[src/rtl/split_pkg.sv]
// Shared types and width helpers for the streaming split-constraint evaluator.
package split_pkg;

    typedef enum logic [1:0] {MODE_TRUE, MODE_LE, MODE_GE, MODE_EQ} split_mode_e;
    typedef enum logic [1:0] {IDLE, ACCUM, EVAL, OUT} split_state_e;

    function automatic int idx_w_f(input int num_vars);
        return (num_vars > 1) ? $clog2(num_vars) : 1;
    endfunction

    // One extra bit on top of product + growth keeps the signed sum exact.
    function automatic int acc_w_f(input int num_vars, input int var_w, input int coef_w);
        return var_w + coef_w + $clog2(num_vars) + 1;
    endfunction

endpackage

[src/rtl/split_mac_acc.sv]
// Signed multiply-accumulate: clr restarts the sum, en adds coef*value in full width.
module split_mac_acc
    import split_pkg::*;
#(
    parameter int VAR_W  = 8,
    parameter int COEF_W = 4,
    parameter int ACC_W  = 19
) (
    input  logic                     clk,
    input  logic                     rst_n,
    input  logic                     clr,
    input  logic                     en,
    input  logic signed [COEF_W-1:0] coef,
    input  logic        [VAR_W-1:0]  value,
    output logic signed [ACC_W-1:0]  acc
);

    logic signed [ACC_W-1:0] coef_x;
    logic signed [ACC_W-1:0] value_x;
    logic signed [ACC_W-1:0] prod;

    assign coef_x  = ACC_W'(coef);
    assign value_x = signed'({{(ACC_W-VAR_W){1'b0}}, value});
    assign prod    = coef_x * value_x;

    always_ff @(posedge clk or negedge rst_n) begin
        if (!rst_n) acc <= '0;
        else        acc <= (clr ? '0 : acc) + (en ? prod : '0);
    end

endmodule

[src/rtl/split_eval_stream.sv]
// Serial split-constraint evaluator: accumulates sum(coef*var) per frame and
// reports the relation against a bound, with a malformed-frame flag.
module split_eval_stream
    import split_pkg::*;
#(
    parameter  int NUM_VARS = 40,
    parameter  int VAR_W    = 8,
    parameter  int COEF_W   = 4,
    localparam int IDX_W    = idx_w_f(NUM_VARS),
    localparam int ACC_W    = acc_w_f(NUM_VARS, VAR_W, COEF_W)
) (
    input  logic                     clk,
    input  logic                     rst_n,
    input  logic                     in_valid,
    output logic                     in_ready,
    input  logic        [IDX_W-1:0]  in_idx,
    input  logic        [VAR_W-1:0]  in_value,
    input  logic signed [COEF_W-1:0] in_coef,
    input  logic                     in_last,
    input  logic        [1:0]        cfg_mode,
    input  logic signed [ACC_W-1:0]  cfg_bound,
    output logic                     x,
    output logic                     err,
    output logic                     x_valid,
    input  logic                     x_ready
);

    split_state_e            state, state_nxt;
    split_mode_e             mode_q;
    logic signed [ACC_W-1:0] bound_q;
    logic signed [ACC_W-1:0] acc;
    logic [NUM_VARS-1:0]     seen_q, seen_base, idx_hot;
    logic                    err_acc_q, err_base, err_f;
    logic                    rdy_q, beat_fire, first_beat, bad_idx, good, cmp;

    // in_ready stays low until the first clock after reset release.
    assign in_ready   = rdy_q && (state == IDLE || state == ACCUM);
    assign x_valid    = (state == OUT);
    assign beat_fire  = in_valid && in_ready;
    assign first_beat = beat_fire && (state == IDLE);

    // A new frame starts from a clean bitmap and error flag.
    assign seen_base = (state == IDLE) ? '0 : seen_q;
    assign err_base  = (state == IDLE) ? 1'b0 : err_acc_q;
    assign bad_idx   = (32'(in_idx) >= NUM_VARS);
    assign good      = !bad_idx && !seen_base[in_idx];
    assign idx_hot   = NUM_VARS'(1) << in_idx;
    assign err_f     = err_acc_q || !(&seen_q);

    split_mac_acc #(.VAR_W(VAR_W), .COEF_W(COEF_W), .ACC_W(ACC_W)) u_mac (
        .clk   (clk),
        .rst_n (rst_n),
        .clr   (first_beat),
        .en    (beat_fire && good),
        .coef  (in_coef),
        .value (in_value),
        .acc   (acc)
    );

    always_comb begin
        cmp = 1'b1;
        case (mode_q)
            MODE_TRUE: cmp = 1'b1;
            MODE_LE:   cmp = (acc <= bound_q);
            MODE_GE:   cmp = (acc >= bound_q);
            MODE_EQ:   cmp = (acc == bound_q);
            default:   cmp = 1'b1;
        endcase
    end

    always_comb begin
        state_nxt = state;
        case (state)
            IDLE:    if (beat_fire) state_nxt = in_last ? EVAL : ACCUM;
            ACCUM:   if (beat_fire && in_last) state_nxt = EVAL;
            EVAL:    state_nxt = OUT;
            OUT:     if (x_ready) state_nxt = IDLE;
            default: state_nxt = IDLE;
        endcase
    end

    always_ff @(posedge clk or negedge rst_n) begin
        if (!rst_n) begin
            state     <= IDLE;
            rdy_q     <= 1'b0;
            mode_q    <= MODE_TRUE;
            bound_q   <= '0;
            seen_q    <= '0;
            err_acc_q <= 1'b0;
            x         <= 1'b0;
            err       <= 1'b0;
        end else begin
            state <= state_nxt;
            rdy_q <= 1'b1;
            if (first_beat) begin
                mode_q  <= split_mode_e'(cfg_mode);
                bound_q <= cfg_bound;
            end
            if (beat_fire) begin
                seen_q    <= seen_base | (good ? idx_hot : '0);
                err_acc_q <= err_base | !good;
            end
            if (state == EVAL) begin
                err <= err_f;
                x   <= !err_f && cmp;
            end
        end
    end

endmodule

[config.mk]
export PLATFORM = ihp-sg13g2
export DESIGN_NAME = split_eval_stream
export DESIGN_NICKNAME = d
export VERILOG_FILES = /design/src/rtl/split_pkg.sv /design/src/rtl/split_mac_acc.sv /design/src/rtl/split_eval_stream.sv
export SDC_FILE = /design/constraint.sdc
export NUM_CORES = 1
export LEC_CHECK = 0
export BUFFER_PORTS_ARGS = -buffer_cell sg13g2_buf_2
export CAP_MARGIN = 20
export CORE_MARGIN = 22
export CORE_UTILIZATION = 52
export CTS_CLUSTER_DIAMETER = 150
export DETAILED_ROUTE_END_ITERATION = 10
export PLACE_DENSITY_LB_ADDON = 0.05
export SETUP_SLACK_MARGIN = 0.3
export SLEW_MARGIN = 20
export SYNTH_ARGS = -nofsm -noshare
export SYNTH_HDL_FRONTEND = slang
export SYNTH_SLANG_ARGS = --single-unit
[constraint.sdc]
create_clock -name clk -period 3.15 [get_ports clk]
set_input_delay 0.1575 -clock clk [delete_from_list [all_inputs] [get_ports clk]]
set_output_delay 0.1575 -clock clk [all_outputs]
set_load 0.05 [all_outputs]
==> results of run 1 <==
-- through the flow --
step                hold slack (ns)  area (µm²)  utilization [%]  worst slack (ns)
finish                       0.0464       13700             59.0             0.427
global route               -0.00117       13700             59.0             0.247
global placement              0.277       12600             54.1             0.159
CTS                         0.00544       13400             57.6             0.409
floorplan                     0.253       12300                -             0.362
detailed placement            0.282       12600             54.1             0.109
-- cell usage in the layout (no fill, tap or decap), drive strengths merged, types with 8 or more instances in the layout --
cell,n
nand2b,23
mux4,12
a221oi,24
a21o,17
nor2,51
buf,157
nand3b,10
xor2,22
nor4,15
a21oi,37
xnor2,43
or2,18
nand3,23
inv,42
nor2b,11
mux2,25
nor3,24
a22oi,20
and2,17
nand4,22
o21ai,102
dfrbpq,86
nand2,128
and4,8
and3,8
-- routing by layer --
metal   GRT usage, %  up-vias  share of wire (%)
Metal1             -     3300                  -
Metal2          23.0     3094                 55
Metal3          12.6      194                 41
Metal4         0.284        0                4.2
Metal5             0        -                  0
-- power groups by stage --
| stage | sequential (mW) | clock (mW) | combinational, mW |
|---|---|---|---|
| 3_3_place_gp | 2.09 | 0 | 1.25 |
| 5_1_grt | 2.12 | 1.19 | 1.48 |
| 2_1_floorplan | 2.00 | 0 | 1.07 |
| 6_report | 2.09 | 1.13 | 1.33 |
| 4_1_cts | 2.09 | 1.14 | 1.28 |
| 3_5_place_dp | 2.10 | 0 | 1.27 |
-- registers in the layout, summed over array words and instances, names as in the netlist, 2 cells and up --
name,count
mode_q,2
u_mac.acc,19
bound_q,19
seen_q,40
state,2
-- final cells by class --
| class | instances | area, µm² |
|---|---|---|
| clock buffer | 17 | 749 |
| clock inverter | 10 | 54.4 |
| fill | 1284 | 9510 |
| inverter | 32 | 176 |
| multi-input combinational | 672 | 7250 |
| sequential | 86 | 4210 |
| tie | 1 | 7.26 |
| timing repair buffer | 147 | 1260 |
-- final timing paths --
kind | startpoint | endpoint | slack (ns) | depth (start not counted)
setup / recovery | in_coef[3] | u_mac.acc[16] | 0.43 | 19
max in group asynchronous | rst_n | bound_q[15] | 2.23 | 4
min in group asynchronous | rst_n | seen_q[32] | 0.12 | 1
hold reg to reg | err_acc_q | err_acc_q | 0.29 | 2
hold / removal | cfg_bound[12] | bound_q[12] | 0.05 | 2
setup reg to reg | seen_q[17] | u_mac.acc[16] | 0.52 | 17
-- logic make-up after synthesis --
kind of cell	after synthesis	share of synthesized area (%)
and+or+nand+nor	370	26.7
AOI/OAI and AO/OA	200	16.6
buffers and inverters	106	7.43
DFF	86	34.2
xor gates and xnor gates	65	7.66
muxes	37	7.40
other	1	0.0589
-- repair_timing --
item,in CTS,in global routing
resized for setup,0,14
hold buffers,0,7
setup buffers,0,17
setup endpoints to repair,0,7
hold endpoints to repair,0,7
-- cells in the mapped netlist, types with 2 or more instances --
library cell / instances
a21o_1: 17
a21oi_1: 37
a221oi_1: 24
a22oi_1: 20
and2_1: 16
and3_1: 8
and4_1: 8
buf_1: 50
buf_16: 2
buf_2: 13
buf_4: 5
buf_8: 4
dfrbpq_1: 86
inv_1: 31
mux2_1: 25
mux4_1: 12
nand2_1: 128
nand2b_1: 23
nand3_1: 23
nand3b_1: 10
nand4_1: 22
nor2_1: 51
nor2b_1: 9
nor2b_2: 2
nor3_1: 24
nor4_1: 14
o21ai_1: 102
or2_1: 18
or3_1: 5
or4_1: 6
xnor2_1: 43
xor2_1: 22
-- critical path, delay by kind of cell --
kind,cells,cell delay (ns)
compound gates,7,0.87
xor+xnor,3,0.59
buf+inv,5,0.63
simple gates,4,0.63
==> metrics.md, run 1 <==
| Metric | Value |
|---|---|
| Tot Pwr | about 4.5 mW |
| Crit Path Max Fanout | 7 |
| CTS Buf Count | 17 |
| Share of cells above drive strength 1 | a little under a tenth |
| Row cnt | 40 |
| Total nets after synthesis | between 900 and 1k |
| Root Driver | buf_8 |
| Largest net degree at the start of global routing | 17 |
| Ports | 48 |
| Internal | 3.25 mW |
| Flops & latches, synth | 86 |
| Worst-Skew Late Latency | approximately 0.30 ns |
| Top-area cell type share of the netlist area | about a third |
| CTS tree | built |
| Final #Nets | around 1k |
| Clock power frac | around 25% |
| Status | finished with violations |
| Worst Setup Start Kind | input port |
| Max-slew violations | 0 |
| Post-synthesis sequential area ratio | approximately 34% |
| Vias | about 6.6k |
| Max-fanout violation count | 1 |
| Hpwl dp | just over 20000 µm |
| Most frequent cell on the critical path | buf_2 |
| Port Buffers | 47 |
| DR WL/cell | 26.6 µm |
| Tightest Hold Check Type | in -> reg |
| Worst VDD drop | between 4 and 5 mV |
| Worst-Margin Slew | roughly 0.33 ns |
| Nature of the critical path endpoint | flop |
| Crit path kind | in -> reg |
| Cells after DPL | a little over 900 |
| Syn Inst Count | 865 |
| Antenna violations before repair | 0 |
| Achievable Freq | approximately 370 MHz |
| Worst stage delay on the critical path | 0.23 ns |
| Slowest CP cell | nor2b_1 |
| Psw | between 1 and 1.5 mW |
| Aggregate global-route resource usage | under 10% |
| Worst-path cell chain | buf_2 -> buf_1 -> nor2b_1 -> xor2_1 -> xor2_1 -> a21oi_1 -> xnor2_1 -> and4_1 -> nor4_2 -> buf_1 -> nand3_1 -> a22oi_1 -> a22oi_1 -> a221oi_1 -> buf_2 -> buf_2 -> a21o_1 -> a21oi_1 -> o21ai_1 |
| Tap cells | 0 |
| Drt pass-1 iters | 4 |
| Switching Share | between 20 and 30% |
| Avg Vias per Cell | 6.83 |
| Antenna cells | 0 |
| Setup-failing EPs final | 0 |
| Post-route DRC violation count | 0 |
| Main synth FF type | dfrbpq_1 |
| Rel. slew slack | between 80% and 90% |
| CTS Sinks | 86 |
| Leak Pwr | ~670 nW |
| Critical Path RT | between 3 and 4 ns |
| Yosys cell types | 37 |
| H-tree depth | 4 |
| Die H | around 200 µm |
| Flop pwr share | approximately 46% |
| Area leader, netlist | dfrbpq_1 |
| Clock skew | ~0.023 ns |
| Routed Antenna Nets | 0 |
| Final std cells w/o fill | 965 |
| Die area | 0.0392 mm² |
| Width of the die | between 150 and 200 µm |
| Total core area | approximately 0.023 mm² |
| Synth top area cells | dfrbpq_1 (34%), nand2_1 (7.5%), o21ai_1 (7.5%) |
| Starting density of the core | 53.0% |
| Global-route wire length before repair | ~41000 µm |
| Final hold violation count | 0 |
| Vias in the first global route | roughly 6.4k |
| Routed wl Metal4 | approximately 1100 µm |
| Final WL | around 26000 µm |
| Setup Total Neg Slack | 0 ns |
| Gate power share | between 20% and 30% |
| Yosys Warn Count | 1 |
| CTS max path bufs | 2 |
| Initial DRC Count | ~420 |
| Syn Area/Cell | ~14 µm² |
| Maxcap violations | 0 |
| Crit share post-route | a little under 90% |
| RD Place Congestion | around 0.55 |
| Unrepaired setup endpoints after global routing | no |
| Metal2 Wirelength | between 10000 and 15000 µm |
| Crit path DAT | 2.89 ns |
| P per Cell Area | about 330 mW/mm² |
| CTS clk-pin slew, worst paths | 0.03 ns |
| Aggregate global routing overflow | 0 |
| Failing checks | fanout limit |
| Netlist Area Pre-Place | 0.0123 mm² |
| Period minus WS final | between 2 and 3 ns |
| Wire length on Metal3 | approximately 11000 µm |
| Area grow syn2layout | 11.3% |
(Power assumes the default switching activity.)
==> inputs of run 2 (changes only) <==
MAX_ROUTING_LAYER = Metal4   (was default)
clock period = 2.3 ns   (was 3.15 ns; I/O delays follow)
==> metrics.md, run 2 (synthesized netlist as in run 1, its figures left out) <==
| Metric | Value |
|---|---|
| H-tree depth | 4 (unchanged) |
| CTS Buf Count | 17 (unchanged) |
| Status | finished with violations |
| Wire length on Metal3 | 11500 µm (+8.9%) |
| Final hold violation count | 0 (unchanged) |
| Most frequent cells in the layout | buf_1 (299), nand2_1 (122), o21ai_1 (102) |
| Nature of the critical path endpoint | flop |
| CTS clk-pin slew, worst paths | 0.03 ns (about the same) |
| Global-route wire length before repair | 46600 µm (+14%) |
| Area grow syn2layout | 29.1% |
| Maxcap violations | 0 (unchanged) |
| Final std cells w/o fill | 1224 (+27%) |
| Tightest Hold Check Type | in -> reg |
| CTS tree | built |
| Worst-path cell chain | mux4_1 -> mux4_1 -> or2_1 -> o21ai_1 -> o21ai_1 -> buf_1 -> buf_2 -> a221oi_1 -> or4_1 -> a221oi_1 -> or3_2 -> a221oi_1 -> o21ai_1 -> buf_4 -> o21ai_1 -> a221oi_1 -> or3_1 |
| Biggest regs | seen_q: 40 flops, bound_q: 19 flops, u_mac.acc: 19 flops |
| Period minus WS final | about 2.7 ns |
| DR WL/cell | 23.8 µm (-10%) |
| Unrepaired setup endpoints after global routing | yes |
| Aggregate global routing overflow | 0 (unchanged) |
| Worst-Margin Slew | 0.349 ns (+0.0178 ns) |
| Crit path DAT | 2.86 ns (-0.03 ns) |
| Setup WS post-layout | -0.376 ns (-0.803 ns) |
| Routed Antenna Nets | 0 (unchanged) |
| Final #Nets | 1260 (+26%) |
| Largest register FFs | 40 (unchanged) |
| Largest net degree at the start of global routing | 17 (unchanged) |
| Cells after DPL | 1127 (+23%) |
| Placed cell area | 0.0142 mm² (+13%) |
| Die area | 0.0392 mm² (unchanged) |
| Die H | 198 µm (unchanged) |
| Antenna cells | 0 (unchanged) |
| Crit path kind | reg -> reg |
| Tot Pwr | 6.57 mW (+45%) |
| Final WL | 29200 µm (+14%) |
| Worst Setup Start Kind | flop |
| Setup Total Neg Slack | -3.37 ns (-3.37 ns) |
| Fin util | 68.5% (+9.4 points) |
| Antenna violations before repair | 0 (unchanged) |
| RD Place Congestion | 0.632 (+16%) |
| Routed wl Metal4 | 1640 µm (+53%) |
| P per Cell Area | 413 mW/mm² (+25%) |
| Aggregate global-route resource usage | 13.7% (+5.1 points) |
| Worst-Skew Late Latency | 0.30 ns (about the same) |
| Drt pass-1 iters | 4 (unchanged) |
| Row cnt | 40 (unchanged) |
| Leak Pwr | 560 nW (-16%) |
| Worst stage delay on the critical path | 0.23 ns (about the same) |
| CTS max path bufs | 2 (unchanged) |
| CTS Sinks | 86 (unchanged) |
| Vias in the first global route | 7479 (+17%) |
| Vias | 7685 (+17%) |
| Rel. slew slack | 86.1% (-0.71 points) |
| Setup-failing EPs final | 12 (+12) |
| Critical Path RT | 2.48 ns (-0.84 ns) |
| Starting density of the core | 53.0% (unchanged) |
| Fin area | 0.0159 mm² (+16%) |
| Most common cell after layout, fill and taps aside | buf_1 |
| Achievable Freq | between 300 and 400 MHz |
| Post-place setup slack | -0.654 ns (-0.763 ns) |
| Avg Vias per Cell | 6.28 (-8.0%) |
| Slowest CP cell | a221oi_1 |
| Biggest register | seen_q |
| Initial DRC Count | 442 (+4.7%) |
| Root Driver | buf_8 |
| Worst VDD drop | 8.24 mV (+71%) |
| Hold Slack | 0.0185 ns (-0.0279 ns) |
| Total core area | 0.0232 mm² (unchanged) |
| Max-slew violations | 0 (unchanged) |
| Crit Path Max Fanout | 6 (-1) |
| Port Buffers | 47 (unchanged) |
| Width of the die | 198 µm (unchanged) |
| Failing checks | fanout limit, setup timing |
| Max-fanout violation count | 1 (unchanged) |
| Post-route DRC violation count | 0 (unchanged) |
| Hpwl dp | 22700 µm (+11%) |
| Share of cells above drive strength 1 | 12.8% (+3.4 points) |
| Tap cells | 0 (unchanged) |
| Crit share post-route | 116% |
| Ports | 48 (unchanged) |
| Clock skew | 0.0101 ns (-0.0134 ns) |
| Metal2 Wirelength | 16000 µm (+14%) |
==> run 2: cell count changes in the layout (fill, tap and decap cells not counted), moves of 7 or more <==
cell	before	now
buf_2	56	85
buf_1	82	299
dlygate4sd3_1	7	14
dfrbpq_1	86	79
dfrbpq_2	0	7
nor2_1	51	44
nor2_2	0	7
==> run 2: path summary, 6_finish.rpt <==
path / endpoint / slack (ns) / start / cells past startpoint
min reg2reg: err_acc_q / 0.29 / err_acc_q / 2
max in group asynchronous: bound_q[0] / 1.49 / rst_n / 4
max: u_mac.acc[18] / -0.38 / seen_q[27] / 17
min in group asynchronous: seen_q[14] / 0.06 / rst_n / 1
min: bound_q[10] / 0.02 / cfg_bound[10] / 2
max reg2reg: u_mac.acc[18] / -0.38 / seen_q[27] / 17
==> run 2: per-layer routing <==
metal   vias to the layer above  global-route usage [%]  part of all wire, %
Metal3                      308                    13.8                   40
Metal5                        -                       -                    0
Metal4                        0                   0.500                  5.6
Metal2                     3549                    26.9                   55
Metal1                     3828                       -                    -
==> run 2: what timing repair did <==
action | CTS | global route
setup buffers | 32 | 24
pin swaps | 17 | 30
hold buffers | 11 | 3
endpoints found under the hold margin | 11 | 3
resized for setup | 21 | 39
setup endpoints to repair | 29 | 40
==> run 2: report_power, final <==
part           internal (mW)  switching, mW  total (mW)
Sequential              2.58          0.243        2.82
Clock                   1.05          0.494        1.55
Combinational           1.03           1.17        2.20
Total                   4.67           1.90        6.57
==> run 2: area by class of cell <==
class | count | area [µm²]
Tie cell | 1 | 7.26
Clock inverter | 10 | 54.4
Timing Repair Buffer | 406 | 3350
Sequential cell | 86 | 4230
Fill cell | 1162 | 7320
Multi-Input combinational cell | 672 | 7340
Inverter | 32 | 176
Clock buffer | 17 | 749
==> run 2: worst max-delay path, delay by kind of cell (launching register included) <==
| kind | cells | cell delay, ns |
|---|---|---|
| muxes | 2 | 0.43 |
| buffers and inverters | 3 | 0.29 |
| AOI/OAI and AO/OA | 8 | 1.04 |
| and+or+nand+nor | 4 | 0.60 |
| DFF | 1 | 0.18 |
==> inputs of run 3 (changes only) <==
CORE_UTILIZATION = 50   (was 52)
CTS_BUF_LIST = sg13g2_buf_16   (was default)
==> metrics.md, run 3 (synthesized netlist as in run 1, its figures left out) <==
| Metric | Value |
|---|---|
| Largest register FFs | 40 (unchanged) |
| Worst-Margin Slew | 0.344 ns (-0.00456 ns) |
| Worst VDD drop | 7.80 mV (-5.3%) |
| Total core area | 0.0243 mm² (+4.4%) |
| Worst stage delay on the critical path | 0.24 ns (about the same) |
| Max-fanout violation count | 1 (unchanged) |
| CTS clk-pin slew, worst paths | 0.02 ns (about the same) |
| Tap cells | 0 (unchanged) |
| Setup-failing EPs final | 14 (+2) |
| Aggregate global-route resource usage | 13.5% (-0.27 points) |
| Setup WS post-layout | -0.566 ns (-0.190 ns) |
| Final WL | 29300 µm (+0.56%) |
| Unrepaired setup endpoints after global routing | yes |
| Maxcap violations | 0 (unchanged) |
| Worst-Skew Late Latency | 0.22 ns (-0.08 ns) |
| Routed Antenna Nets | 0 (unchanged) |
| Filler instances | 1226 (+5.5%) |
| Root Driver | buf_16 |
| Post-route DRC violation count | 0 (unchanged) |
| CTS max path bufs | 2 (unchanged) |
| Biggest register | seen_q |
| Tightest Hold Check Type | in -> reg |
| Hpwl dp | 22200 µm (-2.1%) |
| Crit path DAT | 2.96 ns (+0.10 ns) |
| Most frequent cells in the layout | buf_1 (321), nand2_1 (122), o21ai_1 (102) |
| Most frequent cell on the critical path | buf_1 |
| Die area | 0.0404 mm² (+3.1%) |
| Status | finished with violations |
| Clock skew | 0.00736 ns (-0.00272 ns) |
| Ports | 48 (unchanged) |
| Most common cell after layout, fill and taps aside | buf_1 |
| Leak Pwr | 597 nW (+6.6%) |
| H-tree depth | 4 (unchanged) |
| Setup Total Neg Slack | -5.62 ns (-2.25 ns) |
| Worst Setup Start Kind | input port |
| Max-slew violations | 0 (unchanged) |
| Period minus WS final | 2.87 ns (+0.190 ns) |
| Port Buffers | 47 (unchanged) |
| Slowest CP cell | a221oi_1 |
| Rel. slew slack | 86.3% (+0.18 points) |
| P per Cell Area | 414 mW/mm² (+0.15%) |
| Avg Vias per Cell | 6.14 (-2.1%) |
| Final #Nets | 1296 (+2.9%) |
| Die H | 201 µm (+1.5%) |
| Area grow syn2layout | 33.2% |
| CTS tree | built |
| CTS Sinks | 86 (unchanged) |
| Aggregate global routing overflow | 0 (unchanged) |
| DR WL/cell | 23.3 µm (-2.3%) |
| Biggest regs | seen_q: 40 flops, bound_q: 19 flops, u_mac.acc: 19 flops |
| Vias in the first global route | 7384 (-1.3%) |
| Share of cells above drive strength 1 | 14.4% (+1.6 points) |
| Width of the die | 201 µm (+1.5%) |
| Achievable Freq | 349 MHz (-6.6%) |
| Fin util | 67.6% (-0.81 points) |
| Crit share post-route | 125% (+8.3 points) |
| Failing checks | fanout limit, setup timing |
| Initial DRC Count | 486 (+10%) |
| RD Place Congestion | 0.648 (+2.6%) |
| Row cnt | 41 (+2.5%) |
| Vias | 7741 (+0.73%) |
| Final hold violation count | 0 (unchanged) |
| Antenna cells | 0 (unchanged) |
| Global-route wire length before repair | 46300 µm (-0.65%) |
| Drt pass-1 iters | 5 (+1) |
| Starting density of the core | 50.8% (-2.2 points) |
| Nature of the critical path endpoint | flop |
| Critical Path RT | 2.39 ns (-0.09 ns) |
| Crit Path Max Fanout | 5 (-1) |
| Largest net degree at the start of global routing | 17 (unchanged) |
| Antenna violations before repair | 0 (unchanged) |
| CTS Buf Count | 17 (unchanged) |
| Crit path kind | in -> reg |
## run 3: cell types whose count changed in the layout (fill, tap and decap cells not counted), sizes merged
cell / previous run / this run
buf: 409 / 459
dlygate4sd3: 14 / 0
## run 3: worst paths after layout
kind	cells after the start	start	endpoint	slack, ns
min reg2reg	2	err_acc_q	err_acc_q	0.28
max reg2reg	28	u_mac.acc[0]	u_mac.acc[5]	-0.52
min	3	cfg_bound[16]	bound_q[16]	0.07
max in group asynchronous	4	rst_n	seen_q[12]	1.54
max	31	in_value[1]	u_mac.acc[5]	-0.57
min in group asynchronous	2	rst_n	seen_q[23]	0.26
## run 3: stage by stage
step | instance area [µm²] | total power, mW | hold WS (ns) | std cells | setup WS, ns
6_report | 16400 | 6.79 | 0.0701 | 1260 | -0.566
5_1_grt | 16400 | 7.13 | 0.0595 | 1260 | -0.695
4_1_cts | 15900 | 6.60 | 0.0520 | 1232 | -0.244
3_5_place_dp | 14300 | 4.86 | 0.279 | 1135 | -0.564
3_3_place_gp | 14300 | 4.79 | 0.283 | 1135 | -0.535
2_1_floorplan | 12300 | 4.21 | 0.211 | 865 | -0.339
## run 3: timing repair
| item | in CTS | in global routing |
|---|---|---|
| setup endpoints to repair | 21 | 30 |
| hold buffers | 0 | 0 |
| pin swaps | 51 | 31 |
| setup buffers | 70 | 28 |
| gates resized for setup | 43 | 58 |
## run 3: critical path: cells and delay by family
family	cells	cell delay, ns
XOR/XNOR	3	0.31
buffers and inverters	21	1.63
AND/OR/NAND/NOR	3	0.28
AO/OA/AOI/OAI	4	0.61
## run 3: cell type report
type / instances / area (µm²) / share of cell area (%)
tie: 1 / 7.26 / 0.0442
sequential: 86 / 4210 / 25.7
timing repair buffer: 442 / 3810 / 23.2
multi-input combinational: 672 / 7370 / 44.9
clock inverter: 10 / 54.4 / 0.332
clock buffer: 17 / 771 / 4.70
inverter: 32 / 176 / 1.07
## run 3: where the power goes
| group | switching, mW | internal [mW] | total, mW |
|---|---|---|---|
| Sequential | 0.250 | 2.58 | 2.83 |
| Combinational | 1.22 | 1.17 | 2.39 |
| Clock | 0.485 | 1.08 | 1.56 |
| Total | 1.95 | 4.84 | 6.79 |
## run 3: layer usage
layer	GRT usage [%]	wire [µm]	vias to the layer above
Metal1	-	-	3902
Metal2	26.1	15800	3482
Metal3	13.1	11200	357
Metal4	1.30	2340	0
Metal5	-	0	-
